[config.mk]
export PLATFORM = asap7
export DESIGN_NAME = shift_reg_univ
export DESIGN_NICKNAME = d
export VERILOG_FILES = /design/src/rtl/shift_reg_pkg.sv /design/src/rtl/shift_reg_frame_cnt.sv /design/src/rtl/shift_reg_univ.sv
export SDC_FILE = /design/constraint.sdc
export NUM_CORES = 1
export LEC_CHECK = 0
export BUFFER_PORTS_ARGS = -buffer_cell BUFx2_ASAP7_75t_R
export CAP_MARGIN = 15
export CORE_MARGIN = 2.5
export CORE_UTILIZATION = 25
export CORNER = BC
export CTS_CLUSTER_DIAMETER = 8
export DETAILED_ROUTE_END_ITERATION = 10
export SETUP_SLACK_MARGIN = 20.0
export SYNTH_ARGS = -nofsm -noshare
export SYNTH_HDL_FRONTEND = slang
export SYNTH_SLANG_ARGS = --single-unit
[constraint.sdc]
# times in ps, capacitances in fF
create_clock -name clk -period 200 [get_ports clk]
set_input_delay 0 -clock clk [delete_from_list [all_inputs] [get_ports clk]]
set_output_delay 0 -clock clk [all_outputs]
set_load 5 [all_outputs]
[src/rtl/shift_reg_pkg.sv]
// -----------------------------------------------------------------------------
// shift_reg_pkg
//
// Shared types for the universal shift register:
//   mode_e  - operating mode as presented on the mode port
//   state_e - frame tracker state
// Also holds small helpers that classify a mode value.
//
// Optional feature macro used by the block: SHIFT_REG_ROTATE_EN (see top).
// -----------------------------------------------------------------------------
package shift_reg_pkg;

  localparam int MODE_W = 2;

  typedef enum logic [MODE_W-1:0] {
    MODE_HOLD = 2'b00,
    MODE_SHR  = 2'b01,
    MODE_SHL  = 2'b10,
    MODE_LOAD = 2'b11
  } mode_e;

  typedef enum logic [1:0] {
    ST_IDLE     = 2'b00,
    ST_SHIFTING = 2'b01,
    ST_DONE     = 2'b10
  } state_e;

  // True for either shift direction (rotations are shifts with another fill).
  function automatic logic is_shift(input mode_e m);
    return (m == MODE_SHR) || (m == MODE_SHL);
  endfunction

  function automatic logic is_load(input mode_e m);
    return (m == MODE_LOAD);
  endfunction

endpackage

[src/rtl/shift_reg_frame_cnt.sv]
// -----------------------------------------------------------------------------
// shift_reg_frame_cnt
//
// Frame tracker for the universal shift register. Counts shifts after a
// parallel load and reports when WIDTH of them have completed.
//
// Ports:
//   clk          in   rising-edge clock
//   rst_n        in   asynchronous active-low reset
//   mode_i       in   current mode (hold / shr / shl / load)
//   busy_o       out  registered, high while a frame is in progress
//   frame_done_o out  registered one-cycle pulse after the WIDTH-th shift
//
// The counter is CNT_W = $clog2(WIDTH+1) bits wide so it can hold WIDTH
// itself; it stops at WIDTH and never wraps.
// -----------------------------------------------------------------------------
module shift_reg_frame_cnt
  import shift_reg_pkg::*;
#(
  parameter int WIDTH = 4
) (
  input  logic                 clk,
  input  logic                 rst_n,
  input  logic [MODE_W-1:0]    mode_i,
  output logic                 busy_o,
  output logic                 frame_done_o
);

  localparam int CNT_W = $clog2(WIDTH + 1);
  localparam logic [CNT_W-1:0] CNT_LAST = CNT_W'(WIDTH - 1);
  localparam logic [CNT_W-1:0] CNT_FULL = CNT_W'(WIDTH);

  mode_e            mode;
  logic             shift_req;
  logic             load_req;

  state_e           state_q;
  logic [CNT_W-1:0] cnt_q;
  logic             busy_q;
  logic             frame_done_q;

  assign mode      = mode_e'(mode_i);
  assign shift_req = is_shift(mode);
  assign load_req  = is_load(mode);

  // Single-process FSM; busy and frame_done are registered alongside the
  // state so they change on the same edge as the state transition.
  always_ff @(posedge clk or negedge rst_n) begin
    if (!rst_n) begin
      state_q      <= ST_IDLE;
      cnt_q        <= '0;
      busy_q       <= 1'b0;
      frame_done_q <= 1'b0;
    end else begin
      frame_done_q <= 1'b0;
      case (state_q)
        ST_IDLE: begin
          // Shifts move data in the datapath but are not counted here.
          if (load_req) begin
            state_q <= ST_SHIFTING;
            cnt_q   <= '0;
            busy_q  <= 1'b1;
          end
        end

        ST_SHIFTING: begin
          if (load_req) begin
            // Reload restarts the frame without leaving SHIFTING.
            cnt_q <= '0;
          end else if (shift_req) begin
            if (cnt_q >= CNT_LAST) begin
              state_q      <= ST_DONE;
              cnt_q        <= CNT_FULL;
              busy_q       <= 1'b0;
              frame_done_q <= 1'b1;
            end else begin
              cnt_q <= cnt_q + 1'b1;
            end
          end
        end

        ST_DONE: begin
          if (load_req) begin
            state_q <= ST_SHIFTING;
            cnt_q   <= '0;
            busy_q  <= 1'b1;
          end
        end

        default: begin
          state_q <= ST_IDLE;
          cnt_q   <= '0;
          busy_q  <= 1'b0;
        end
      endcase
    end
  end

  assign busy_o       = busy_q;
  assign frame_done_o = frame_done_q;

endmodule

[src/rtl/shift_reg_univ.sv]
// -----------------------------------------------------------------------------
// shift_reg_univ
//
// Parametrised universal shift register: hold, shift right, shift left and
// parallel load, plus a frame tracker that flags when WIDTH shifts have
// completed since the last load. Usable as SIPO / PISO / SISO / PIPO stage.
//
// Ports:
//   clk         in   rising-edge clock
//   rst_n       in   asynchronous active-low reset
//   mode        in   2  00 hold, 01 shift right, 10 shift left, 11 load
//   d           in   WIDTH  parallel load data
//   sin         in   serial input
//   rot         in   rotate select (only with SHIFT_REG_ROTATE_EN)
//   q           out  WIDTH  register contents
//   so_r        out  right-shift serial output (q[0], combinational)
//   so_l        out  left-shift serial output (q[WIDTH-1], combinational)
//   busy        out  high while a frame is in progress
//   frame_done  out  one-cycle pulse after the WIDTH-th shift of a frame
//
// Build option: define SHIFT_REG_ROTATE_EN to add the rot port; with rot=1
// the bit shifted out re-enters at the other end and sin is ignored.
// -----------------------------------------------------------------------------
module shift_reg_univ
  import shift_reg_pkg::*;
#(
  parameter int WIDTH = 4
) (
  input  logic               clk,
  input  logic               rst_n,
  input  logic [MODE_W-1:0]  mode,
  input  logic [WIDTH-1:0]   d,
  input  logic               sin,
`ifdef SHIFT_REG_ROTATE_EN
  input  logic               rot,
`endif
  output logic [WIDTH-1:0]   q,
  output logic               so_r,
  output logic               so_l,
  output logic               busy,
  output logic               frame_done
);

  logic [WIDTH-1:0] q_q;
  logic [WIDTH-1:0] q_d;
  logic [WIDTH-1:0] shr_val;
  logic [WIDTH-1:0] shl_val;
  logic             fill_r;
  logic             fill_l;

  // Bit entering at the MSB on a right shift / at the LSB on a left shift.
`ifdef SHIFT_REG_ROTATE_EN
  assign fill_r = rot ? q_q[0]       : sin;
  assign fill_l = rot ? q_q[WIDTH-1] : sin;
`else
  assign fill_r = sin;
  assign fill_l = sin;
`endif

  // Per-bit neighbour selection for both shift directions.
  genvar gi;
  generate
    for (gi = 0; gi < WIDTH; gi++) begin : g_bit
      if (gi == WIDTH - 1) begin : g_msb
        assign shr_val[gi] = fill_r;
      end else begin : g_nmsb
        assign shr_val[gi] = q_q[gi+1];
      end

      if (gi == 0) begin : g_lsb
        assign shl_val[gi] = fill_l;
      end else begin : g_nlsb
        assign shl_val[gi] = q_q[gi-1];
      end
    end
  endgenerate

  always_comb begin
    q_d = q_q;
    case (mode_e'(mode))
      MODE_HOLD: q_d = q_q;
      MODE_SHR:  q_d = shr_val;
      MODE_SHL:  q_d = shl_val;
      MODE_LOAD: q_d = d;
      default:   q_d = q_q;
    endcase
  end

  always_ff @(posedge clk or negedge rst_n) begin
    if (!rst_n) begin
      q_q <= '0;
    end else begin
      q_q <= q_d;
    end
  end

  shift_reg_frame_cnt #(
    .WIDTH (WIDTH)
  ) u_frame_cnt (
    .clk          (clk),
    .rst_n        (rst_n),
    .mode_i       (mode),
    .busy_o       (busy),
    .frame_done_o (frame_done)
  );

  assign q    = q_q;
  assign so_r = q_q[0];
  assign so_l = q_q[WIDTH-1];

endmodule

# [Word-level counts from Yosys, hierarchy flattened]
# Cells that the tools add are included.
[classes] n_lt_le_gt_ge=1 n_reduce_logical=6 n_eq_ne=10 add_sub_neg=1 n_mux=20
[op_table] op="3-bit 2-to-1 mux" count=4
[op_table] op="4-bit one-hot mux with 3 select lines" count=1
[op_table] op="1-bit 2-to-1 mux" count=8
[op_table] op="2-bit 2-to-1 mux" count=4
[op_table] op="2-bit == test (second input constant)" count=3
[op_table] op="2-bit by 1-bit inequality test with 1-bit output (second input constant)" count=3
[op_table] op="3-bit one-hot mux with 2 select lines" count=1
[op_table] op="2-bit by 1-bit == test with 1-bit output (second input constant)" count=2
[op_table] op="2-bit logical NOT" count=2
[op_table] op="2-bit one-hot mux with 2 select lines" count=1
[op_table] op="4-bit AND reduction" count=1
[op_table] op="3-bit by 1-bit adder with 3-bit output (second input constant)" count=1
[op_table] op="3-bit by 2-bit >= comparator with 1-bit output (second input constant)" count=1
[op_table] op="3-bit by 2-bit inequality test with 1-bit output (second input constant)" count=1
[op_table] op="2-bit inequality test (second input constant)" count=1
[op_table] op="1-bit one-hot mux with 2 select lines" count=1
[op_table] op="2-bit AND reduction" count=1
[op_table] op="2-bit OR reduction" count=1
[op_table] op="1-bit logical OR" count=1
[word_totals] regBits=11 word_cells=43 input_bits=9

# [Longest topological paths before layout]
# Gate-level depths: netlist of run 1.
[logic_depth] depth_word=5 mapped_depth=5

# [Hierarchy]
# From an unflattened synthesis of run 1, not the netlist that was laid out.
[unflattened] hier_cells=68 area_unflattened_um2=9.273
[modules_own_cells] module="shift_reg_frame_cnt" cells_each=34 seq_area_each_um2=2.274 area_per_inst_um2=5.220 instances=1
[modules_own_cells] module="shift_reg_univ" cells_each=34 seq_area_each_um2=1.516 area_per_inst_um2=4.053 instances=1

# [Least setup slack after synthesis of run 1]
# OpenSTA, ideal clock, no wires.
[synth_timing] path_type="flip-flop to flip-flop" start="register u_frame_cnt.busy_o (netlist name)" end="register u_frame_cnt.cnt_q[1]" required_time_ps=185.2 arrival_time_ps=137.5 synth_period_minus_slack_ps=152.4 stages_incl_launch_ff=5 setup_slack_ps=47.6 path_cell_list="DFFASRHQNx1 -> INVx3 -> AND4x1 -> AND5x1 -> AO221x2"
[synth_rtl] element="end signal: assignment" line_no="shift_reg_frame_cnt.sv:77" rtl="cnt_q <= cnt_q + 1'b1;"
[synth_rtl] element="end: declaration" line_no="shift_reg_frame_cnt.sv:38" rtl="logic [CNT_W-1:0] cnt_q;"

==> impl_metrics.ini, run 1 <==
[sta]
period_share_pct = 75.2
rsz0062_at_grt = false
drv_slew = 0
hold_viol = 0
finalSetupTns_ps = 0
period_minus_slack_ps = 150
worst_pin_slew_ps = 53.0
setup_viol = 0
skew_ps = 1.76
whs_ps = 3.15
fmax_mhz = 6640
slew-limit-headroom_pct = 83.4

[layout]
antenna_cells = 0
final_cell_mix = BUFx2, INVx1, DFFASRHQNx1, TIEHIx1, AO21x1
layout-drive-gt1-share_pct = 42.0
area_delta_synth_final_pct = 35.9
final_area_sq_um = 12.0
layout_commonest_cell = BUFx2
finalNetCount = 110
fill_cells = 179
layout.cells.non_filler = 142

[global_route]
grt_pass1_wl_um = 275
first_global_vias = 628
grt.overflow.total = 0
gr-usage-all-layers_pct = 1.78
grt_max_degree = 18

[worst_setup_path]
worstPathRequired_ps = 216
arrival_ps = 166
crit_chain = INVx3, AND4x1, AND5x1, AO221x2
cp_slowest_stage_delay_ps = 52
startpoint_type = flop
setup.worst_path.end_class = flop
crit_buf_inv = 1
crit_slowest_cell = DFFASRHQNx1
cp_max_fo = 4
path_class = flop to flop
cp_top_family = simple AND/OR/NAND/NOR gates

[clock_tree]
clock_latency_ps = 29
cts.path.max_buffers = 2
cts.reportedPaths.clkPinSlew_ps = 14
clock_sinks = 10
post-cts-setup-buffers = 0
htreeDepth = 1
cts_made_buffers = 3
cts_tree = built
cts_root_buffer = BUFx2

[die]
core_area_sq_um = 33.4
io_pins = 17
dieArea_sq_um = 120
dieHeight_um = 10.9
initial_core_util_pct = 26.5
num_rows = 21
die_w_um = 10.9

[pwr]
peakVddDrop_v = 0.00895
power_density_nw_per_um2 = 27600
p_leak_nw = 5.67

[detailed_routing]
remaining_drc_errors = 0
drt_iter0_drc = 12
wire_per_inst_um = 1.19
ant_nets = 0
routed_wl_um = 169
via_per_inst = 4.39
drt-pass1-iter-count = 2
via_count = 623

[placement]
placed_area_sq_um = 11.1
dp.cells = 131
portBuffers = 16
gp_congestion = 0.473
dp_hpwl_um = 144

[synthesis]
syn_avg_cell_area_sq_um = 0.128
synth_area_leaders = DFFASRHQNx1, AO21x1, INVx1
yosysWarnings = 1
yosysTopAreaCell = DFFASRHQNx1
yosysTopAreaCellShare_pct = 42.8
synthCells = 69
yosysSeqAreaShare_pct = 42.8
synth_seq_cells = 10
synth_area_sq_um = 8.85
synth.distinct_cells = 22

[job]
maxCapViolCount = 0

[status]
status = finished, final reports clean

[min_path]
hp-class = input pin to asynchronous set/reset pin
[synth_stat cells (all sizes together)]
master and n:
OAI21 2, AND3 1, AO21 7, AND5 1
BUF 5, AND4 2, OR2 3, INV 15
AO221 1, DFFASRHQN 10, NAND2 5, AND2 3
TIEHI 1, NOR2 4, OA211 1, AO32 2
OA21 4, OR3 2
[cell families after synthesis]
logic type | Yosys count | share of synthesized area (%)
and+or+nand+nor | 21 | 23.2
buffers and inverters | 20 | 13.5
AOI/OAI and AO/OA | 17 | 19.9
DFF | 10 | 42.8
other | 1 | 0.494
[area by class of cell]
class                           count  area, sq um  area share [%]
Tap cell                           42         1.22            10.2
Multi-Input combinational cell     38         3.82            31.8
Inverter                           15        0.685            5.70
Clock buffer                        4        0.394            3.27
Sequential cell                    10         3.79            31.5
Timing Repair Buffer               23         1.68            13.9
Tie cell                           10        0.437            3.64
[flip-flops by register name, summed over array words and instances (netlist names)]
signal,count
u_frame_cnt.busy_o,1
u_frame_cnt.frame_done_o,1
u_frame_cnt.state_q,1
u_frame_cnt.cnt_q,3
q,4
[report_power, final]
group	internal (W)	switching, W	leakage (nW)	total, W
Sequential	0.0000951	0.0000234	1.12	0.000118
Clock	0.0000424	0.0000253	0.283	0.0000676
Combinational	0.0000698	0.0000757	4.27	0.000145
Total	0.000207	0.000124	5.67	0.000332
[final timing paths]
kind                                              from                      to  slack, ps  cells after the start
max in group asynchronous                        rst_n                    q[2]        185                      4
worst max register to register      u_frame_cnt.busy_o    u_frame_cnt.cnt_q[1]         50                      4
worst max-delay path                u_frame_cnt.busy_o    u_frame_cnt.cnt_q[1]         50                      4
worst min-delay path                             rst_n                    q[1]          3                      4
worst min register to register  u_frame_cnt.state_q[1]  u_frame_cnt.state_q[1]         45                      1
min in group clk                                  d[3]                    q[3]          6                      5
[repair_timing]
action / CTS / global route
hold buffers: 7 / 0
hold endpoints to repair: 15 / 0
resized for setup: 0 / 0
endpoints found under the setup margin: 0 / 0
[metrics by stage]
stage	utilization [%]	total power [W]	setup WS, ps
after floorplan	-	0.000240	47.6
after global placement	33.3	0.000262	53.2
after detailed placement	33.3	0.000264	51.6
after CTS	36.0	0.000334	49.7
after global routing	36.0	0.000344	46.8
final	36.0	0.000332	49.5
[layer usage]
| metal | routed length (um) | vias up | track usage (%) |
|---|---|---|---|
| M7 | 0 | - | 0 |
| M6 | 0 | 0 | 0 |
| M5 | 14 | 0 | 0.941 |
| M4 | 16 | 13 | 1.35 |
| M3 | 75 | 30 | 3.13 |
| M2 | 62 | 309 | 3.38 |
| M1 | - | 271 | - |
[worst min-delay path, cell delays in order]
cell and delay (ps):
BUFx2 10, BUFx2 11, BUFx2 11, BUFx2 22
Power figures use the tool's default switching activity.
==> inputs of run 2 (changes only) <==
Clock period 200 ps to 136 ps, I/O delays scaled along.
==> run 2 against run 1 <==
Effect of this change: the flow now finishes with violations (negative setup slack); count of clock-buffer cells in the layout unchanged; combinational power up 110%; largest power group unchanged; global-route usage up 0.19 points; clock skew down 0.084 ps; clock power up 51%; total power up 75%; maximum frequency up 2.9%.
==> impl_metrics.ini, run 2 (synthesis results as in run 1) <==
[layout]
area_delta_synth_final_pct = 48.9
layout_commonest_cell = BUFx2
final_cell_mix = BUFx2, INVx1, DFFASRHQNx1, TIEHIx1, AO21x1
utilization_pct = 39.5
antenna_cells = 0
largest_reg_flops = 4
finalNetCount = 118
layout-drive-gt1-share_pct = 49.1

[pwr]
power_frac_clock_pct = 17.7
power.share.switching_pct = 36.3
seqPwrFrac_pct = 29.7
power_density_nw_per_um2 = 44000
p_leak_nw = 7.05
switchingPower_w = 0.000210
combPwrFrac_pct = 52.6
power.internal_w = 0.000370
peakVddDrop_v = 0.0195

[job]
maxCapViolCount = 0

[detailed_routing]
drt-pass1-iter-count = 3
wire_per_inst_um = 1.28
via_per_inst = 4.62
routed_wl_um = 192
drt_iter0_drc = 15
remaining_drc_errors = 0
via_count = 693
ant_nets = 0

[global_route]
grt_pass1_wl_um = 300
grt_max_degree = 14
grt.overflow.total = 0
first_global_vias = 663
gr-usage-all-layers_pct = 1.96

[clock_tree]
cts_root_buffer = BUFx2
cts_made_buffers = 3
cts.reportedPaths.clkPinSlew_ps = 15
cts.path.max_buffers = 2
cts_tree = built
clock_latency_ps = 29
htreeDepth = 1
clock_sinks = 10

[sta]
fmax_mhz = 6840
whs_ps = 2.99
setup_viol = 6
rsz0062_at_grt = true
worst_pin_slew_ps = 33.7
worst_slack_ps = -10.2
drv_slew = 0
hold_viol = 0
slew-limit-headroom_pct = 89.5
period_share_pct = 108
skew_ps = 1.67
period_minus_slack_ps = 146

[min_path]
hp-class = input pin to asynchronous set/reset pin

[die]
initial_core_util_pct = 26.5
num_rows = 21
die_w_um = 10.9
dieArea_sq_um = 120
dieHeight_um = 10.9
core_area_sq_um = 33.4
io_pins = 17

[worst_setup_path]
path_class = flop to flop
crit_slowest_cell = DFFASRHQNx1
startpoint_type = flop
cp_slowest_stage_delay_ps = 52
crit_chain = INVx3, AND4x1, AND5x1, AO221x2
arrival_ps = 164
r2r_start = u_frame_cnt.busy_o
setup.worst_path.end_class = flop
cp_max_fo = 3
worstPathRequired_ps = 154
crit_start = u_frame_cnt.busy_o

[placement]
dp_hpwl_um = 155
gp_congestion = 0.449
portBuffers = 16

[status]
violations = negative setup slack
status = complete, but fails checks
-- run 2: changes by cell type in the layout (fill, tap and decap cells not counted), sizes merged --
cell  change
BUF       +8
-- run 2: metrics by stage --
| step | total power (W) | setup TNS, ps | cell area, sq um | setup slack, ps | std cells |
|---|---|---|---|---|---|
| finish | 0.000580 | -32.7 | 13.2 | -10.2 | 150 |
| global placement | 0.000411 | -6.30 | 11.6 | -6.30 | 136 |
| detailed placement | 0.000413 | -8.75 | 11.6 | -8.08 | 136 |
| floorplan | 0.000353 | -20.7 | 9.27 | -14.1 | 78 |
| CTS | 0.000556 | -11.3 | 12.9 | -9.33 | 149 |
| global route | 0.000599 | -46.7 | 13.2 | -12.4 | 150 |
-- run 2: metal layers --
layer	part of all wire [%]	wire [um]	vias to the layer above	GRT usage (%)
M1	-	-	287	-
M2	41	79	360	3.98
M3	42	80	36	3.33
M4	13	25	10	1.72
M5	3.6	7	0	0.706
M6	0	0	0	0
M7	0	0	-	0
-- run 2: cell type report --
type / count / area (sq um)
multi-input combinational: 38 / 4.05
tap: 42 / 1.22
inverter: 15 / 0.714
tie: 10 / 0.437
timing repair buffer: 31 / 2.57
fill: 177 / 20.2
clock buffer: 4 / 0.394
sequential: 10 / 3.79
-- run 2: worst paths after layout --
check                                               to  slack, ps  depth (start not counted)
worst max register to register    u_frame_cnt.cnt_q[1]        -10                          4
worst max-delay path              u_frame_cnt.cnt_q[1]        -10                          4
max in group asynchronous                         q[2]        121                          4
min in group clk                    u_frame_cnt.busy_o          3                          3
worst min-delay path              u_frame_cnt.cnt_q[0]          3                          4
worst min register to register  u_frame_cnt.state_q[1]         59                          2
-- run 2: power by group through the flow --
stage	combinational, W	sequential (W)	clock [W]
floorplan	0.000179	0.000175	0
global placement	0.000236	0.000175	0
detailed placement	0.000237	0.000176	0
CTS	0.000281	0.000172	0.000104
global route	0.000317	0.000174	0.000108
finish	0.000305	0.000172	0.000102
-- run 2: repair_timing --
item,4_1_cts,5_1_grt
gates resized for setup,7,3
gates cloned,0,0
pin swaps,1,2
setup endpoints to repair,8,9
endpoints found under the hold margin,14,0
hold buffers,7,0
setup buffers,2,1
-- run 2: worst max-delay path: cells and delay by family, from the launching register on --
family | cells | cell delay [ps]
AO/OA/AOI/OAI | 1 | 17
buffers and inverters | 1 | 9
flip-flops | 1 | 52
AND/OR/NAND/NOR | 2 | 56
==> inputs of run 3 (changes only) <==
Settings changed: CORE_UTILIZATION 25 to 47, PLACE_DENSITY set to 0.75, SLEW_MARGIN set to 5, SYNTH_HIERARCHICAL set to 1, SYNTH_MINIMUM_KEEP_SIZE set to 0.
==> run 3 against run 2 <==
Effect of this change: the run now ends clean; maximum frequency rose by 17%; clock skew fell by 0.41 ps; cell area down 3.7%; critical path type unchanged; routed wire length is 10% higher; critical path depth is 1 lower; largest cell class unchanged; via count increased by 5.9%; synthesized cell count down 1.4%; clock power decreased by 36%; die area shrank 26%; first-iteration DRC count rose to 4.9 times the previous value; total power is 10% lower.
==> impl_metrics.ini, run 3 <==
[synthesis]
yosysTopAreaCellShare_pct = 40.9
ys.flop_type = DFFASRHQNx1
synth.distinct_cells = 26
synthTopCellsByCount = INVx1, DFFASRHQNx1, OA211x2
synth_area_leaders = DFFASRHQNx1, OA211x2, INVx1
yosysMostFrequentCell = INVx1
yosysSeqAreaShare_pct = 40.9
yosysTopAreaCell = DFFASRHQNx1
synthCells = 68
synth_seq_cells = 10
synth_area_sq_um = 9.27
async_flop_share_pct = 100
syn_avg_cell_area_sq_um = 0.136
yosysWarnings = 33

[die]
io_pins = 17
core_area_sq_um = 17.7
dieArea_sq_um = 89.1
num_rows = 15
die_w_um = 9.44
dieHeight_um = 9.44
initial_core_util_pct = 52.3

[layout]
antenna_cells = 0
finalNetCount = 118
largest_reg_flops = 4
final_cell_mix = BUFx2, INVx1, DFFASRHQNx1, TIEHIx1, BUFx3
area_delta_synth_final_pct = 36.9
layout-drive-gt1-share_pct = 48.6
fill_cells = 93
layout_commonest_cell = BUFx2

[pwr]
seqPwrFrac_pct = 34.1
combPwrFrac_pct = 53.4
power_frac_clock_pct = 12.5
p_total_w = 0.000521
peakVddDrop_v = 0.0123
p_leak_nw = 6.33
power.internal_w = 0.000323
power.share.switching_pct = 38.1
switchingPower_w = 0.000199
power_density_nw_per_um2 = 41100

[global_route]
grt_max_degree = 13
gr-usage-all-layers_pct = 2.92
first_global_vias = 690
grt.overflow.total = 0
grt_pass1_wl_um = 326

[sta]
setup_viol = 0
period_minus_slack_ps = 125
slew-limit-headroom_pct = 87.2
worst_pin_slew_ps = 41.1
fmax_mhz = 8020
finalSetupTns_ps = 0
period_share_pct = 91.6
rsz0062_at_grt = true
skew_ps = 1.26
hold_viol = 0
worst_slack_ps = 11.4
drv_slew = 0

[clock_tree]
cts_tree = built
cts.path.max_buffers = 2
clock_latency_ps = 28
htreeDepth = 1
clock_sinks = 10
cts_made_buffers = 3
cts.reportedPaths.clkPinSlew_ps = 13
cts_root_buffer = BUFx2

[placement]
pre_cts_ws_ps = 9.11
dp_hpwl_um = 151
portBuffers = 16
gp_congestion = 0.494

[worst_setup_path]
crit_chain = OAI21x1, AND4x2, OR2x6
arrival_ps = 141
worstPathRequired_ps = 153
setup.worst_path.end_class = flop
path_class = flop to flop
cp_slowest_stage_delay_ps = 47
startpoint_type = flop
cp_max_fo = 3
crit_slowest_cell = DFFASRHQNx1
reg2reg_depth = 3

[min_path]
hp-class = input pin to asynchronous set/reset pin

[job]
maxCapViolCount = 0

[detailed_routing]
via_count = 734
via_per_inst = 5.36
routed_wl_um = 212
ant_nets = 0
remaining_drc_errors = 0
wire_per_inst_um = 1.55
drt-pass1-iter-count = 2
drt_iter0_drc = 73

[status]
status = finished, final reports clean
==> run 3: final timing paths <==
path | slack [ps] | start | endpoint
max | 11 | u_frame_cnt/cnt_q[1] | u_frame_cnt/state_q[1]
min | 5 | rst_n | u_frame_cnt/state_q[0]
max reg2reg | 11 | u_frame_cnt/cnt_q[1] | u_frame_cnt/state_q[1]
min reg2reg | 56 | u_frame_cnt/state_q[1] | u_frame_cnt/frame_done_o
max in group asynchronous | 120 | rst_n | q[0]
min in group clk | 5 | mode[1] | u_frame_cnt/state_q[0]
==> run 3: cells by family (layout without fill, tap and decap cells) <==
logic type / count (synthesis) / count (layout) / synth area share (%)
and+or+nand+nor: 15 / 15 / 15.7
xor gates and xnor gates: 1 / 1 / 1.89
DFF: 10 / 10 / 40.9
AOI/OAI and AO/OA: 22 / 22 / 27.8
other: 2 / 10 / 0.943
buffers and inverters: 18 / 49 / 12.7
==> run 3: per-layer routing <==
metal  up-vias  routed length (um)  global-route usage [%]
M1         291                   -                       -
M5           0                  17                    1.66
M6           0                   0                       0
M3          47                 100                    5.34
M7           -                   0                       0
M2         380                  68                    5.74
M4          16                  25                    1.64
==> run 3: final cells by class <==
class | instances | area (sq um) | area share (%)
timing repair buffer | 33 | 2.51 | 19.7
inverter | 13 | 0.598 | 4.71
clock buffer | 3 | 0.219 | 1.72
multi-input combinational | 38 | 4.27 | 33.6
sequential | 10 | 3.79 | 29.9
tap | 30 | 0.875 | 6.89
tie | 10 | 0.437 | 3.44
==> run 3: power by group through the flow <==
stage	Clock, W	Combinational [W]	Sequential (W)
global placement	0	0.000235	0.000179
detailed placement	0	0.000237	0.000180
global route	0.0000690	0.000290	0.000180
finish	0.0000651	0.000278	0.000178
floorplan	0	0.000180	0.000185
CTS	0.0000662	0.000279	0.000177
==> run 3: worst max-delay path: cells and delay by family, from the launching register on <==
family	cells	cell delay, ps
and+or+nand+nor	2	47
DFF	1	47
AOI/OAI and AO/OA	1	17
==> run 3: per-stage QoR <==
step                utilization [%]  instances  cell area (sq um)  hold slack (ps)
floorplan                         -         76               9.62            -16.9
global placement               64.0        120               11.3             4.93
detailed placement             64.0        120               11.3             4.93
CTS                            71.7        137               12.7             2.89
global route                   71.7        137               12.7             5.11
finish                         71.7        137               12.7             4.89
==> run 3: timing repair <==
action	CTS	global route
pin swaps	4	3
hold buffers	10	0
setup buffers	4	0
resized for setup	1	0
hold endpoints to repair	13	0
setup endpoints to repair	4	6
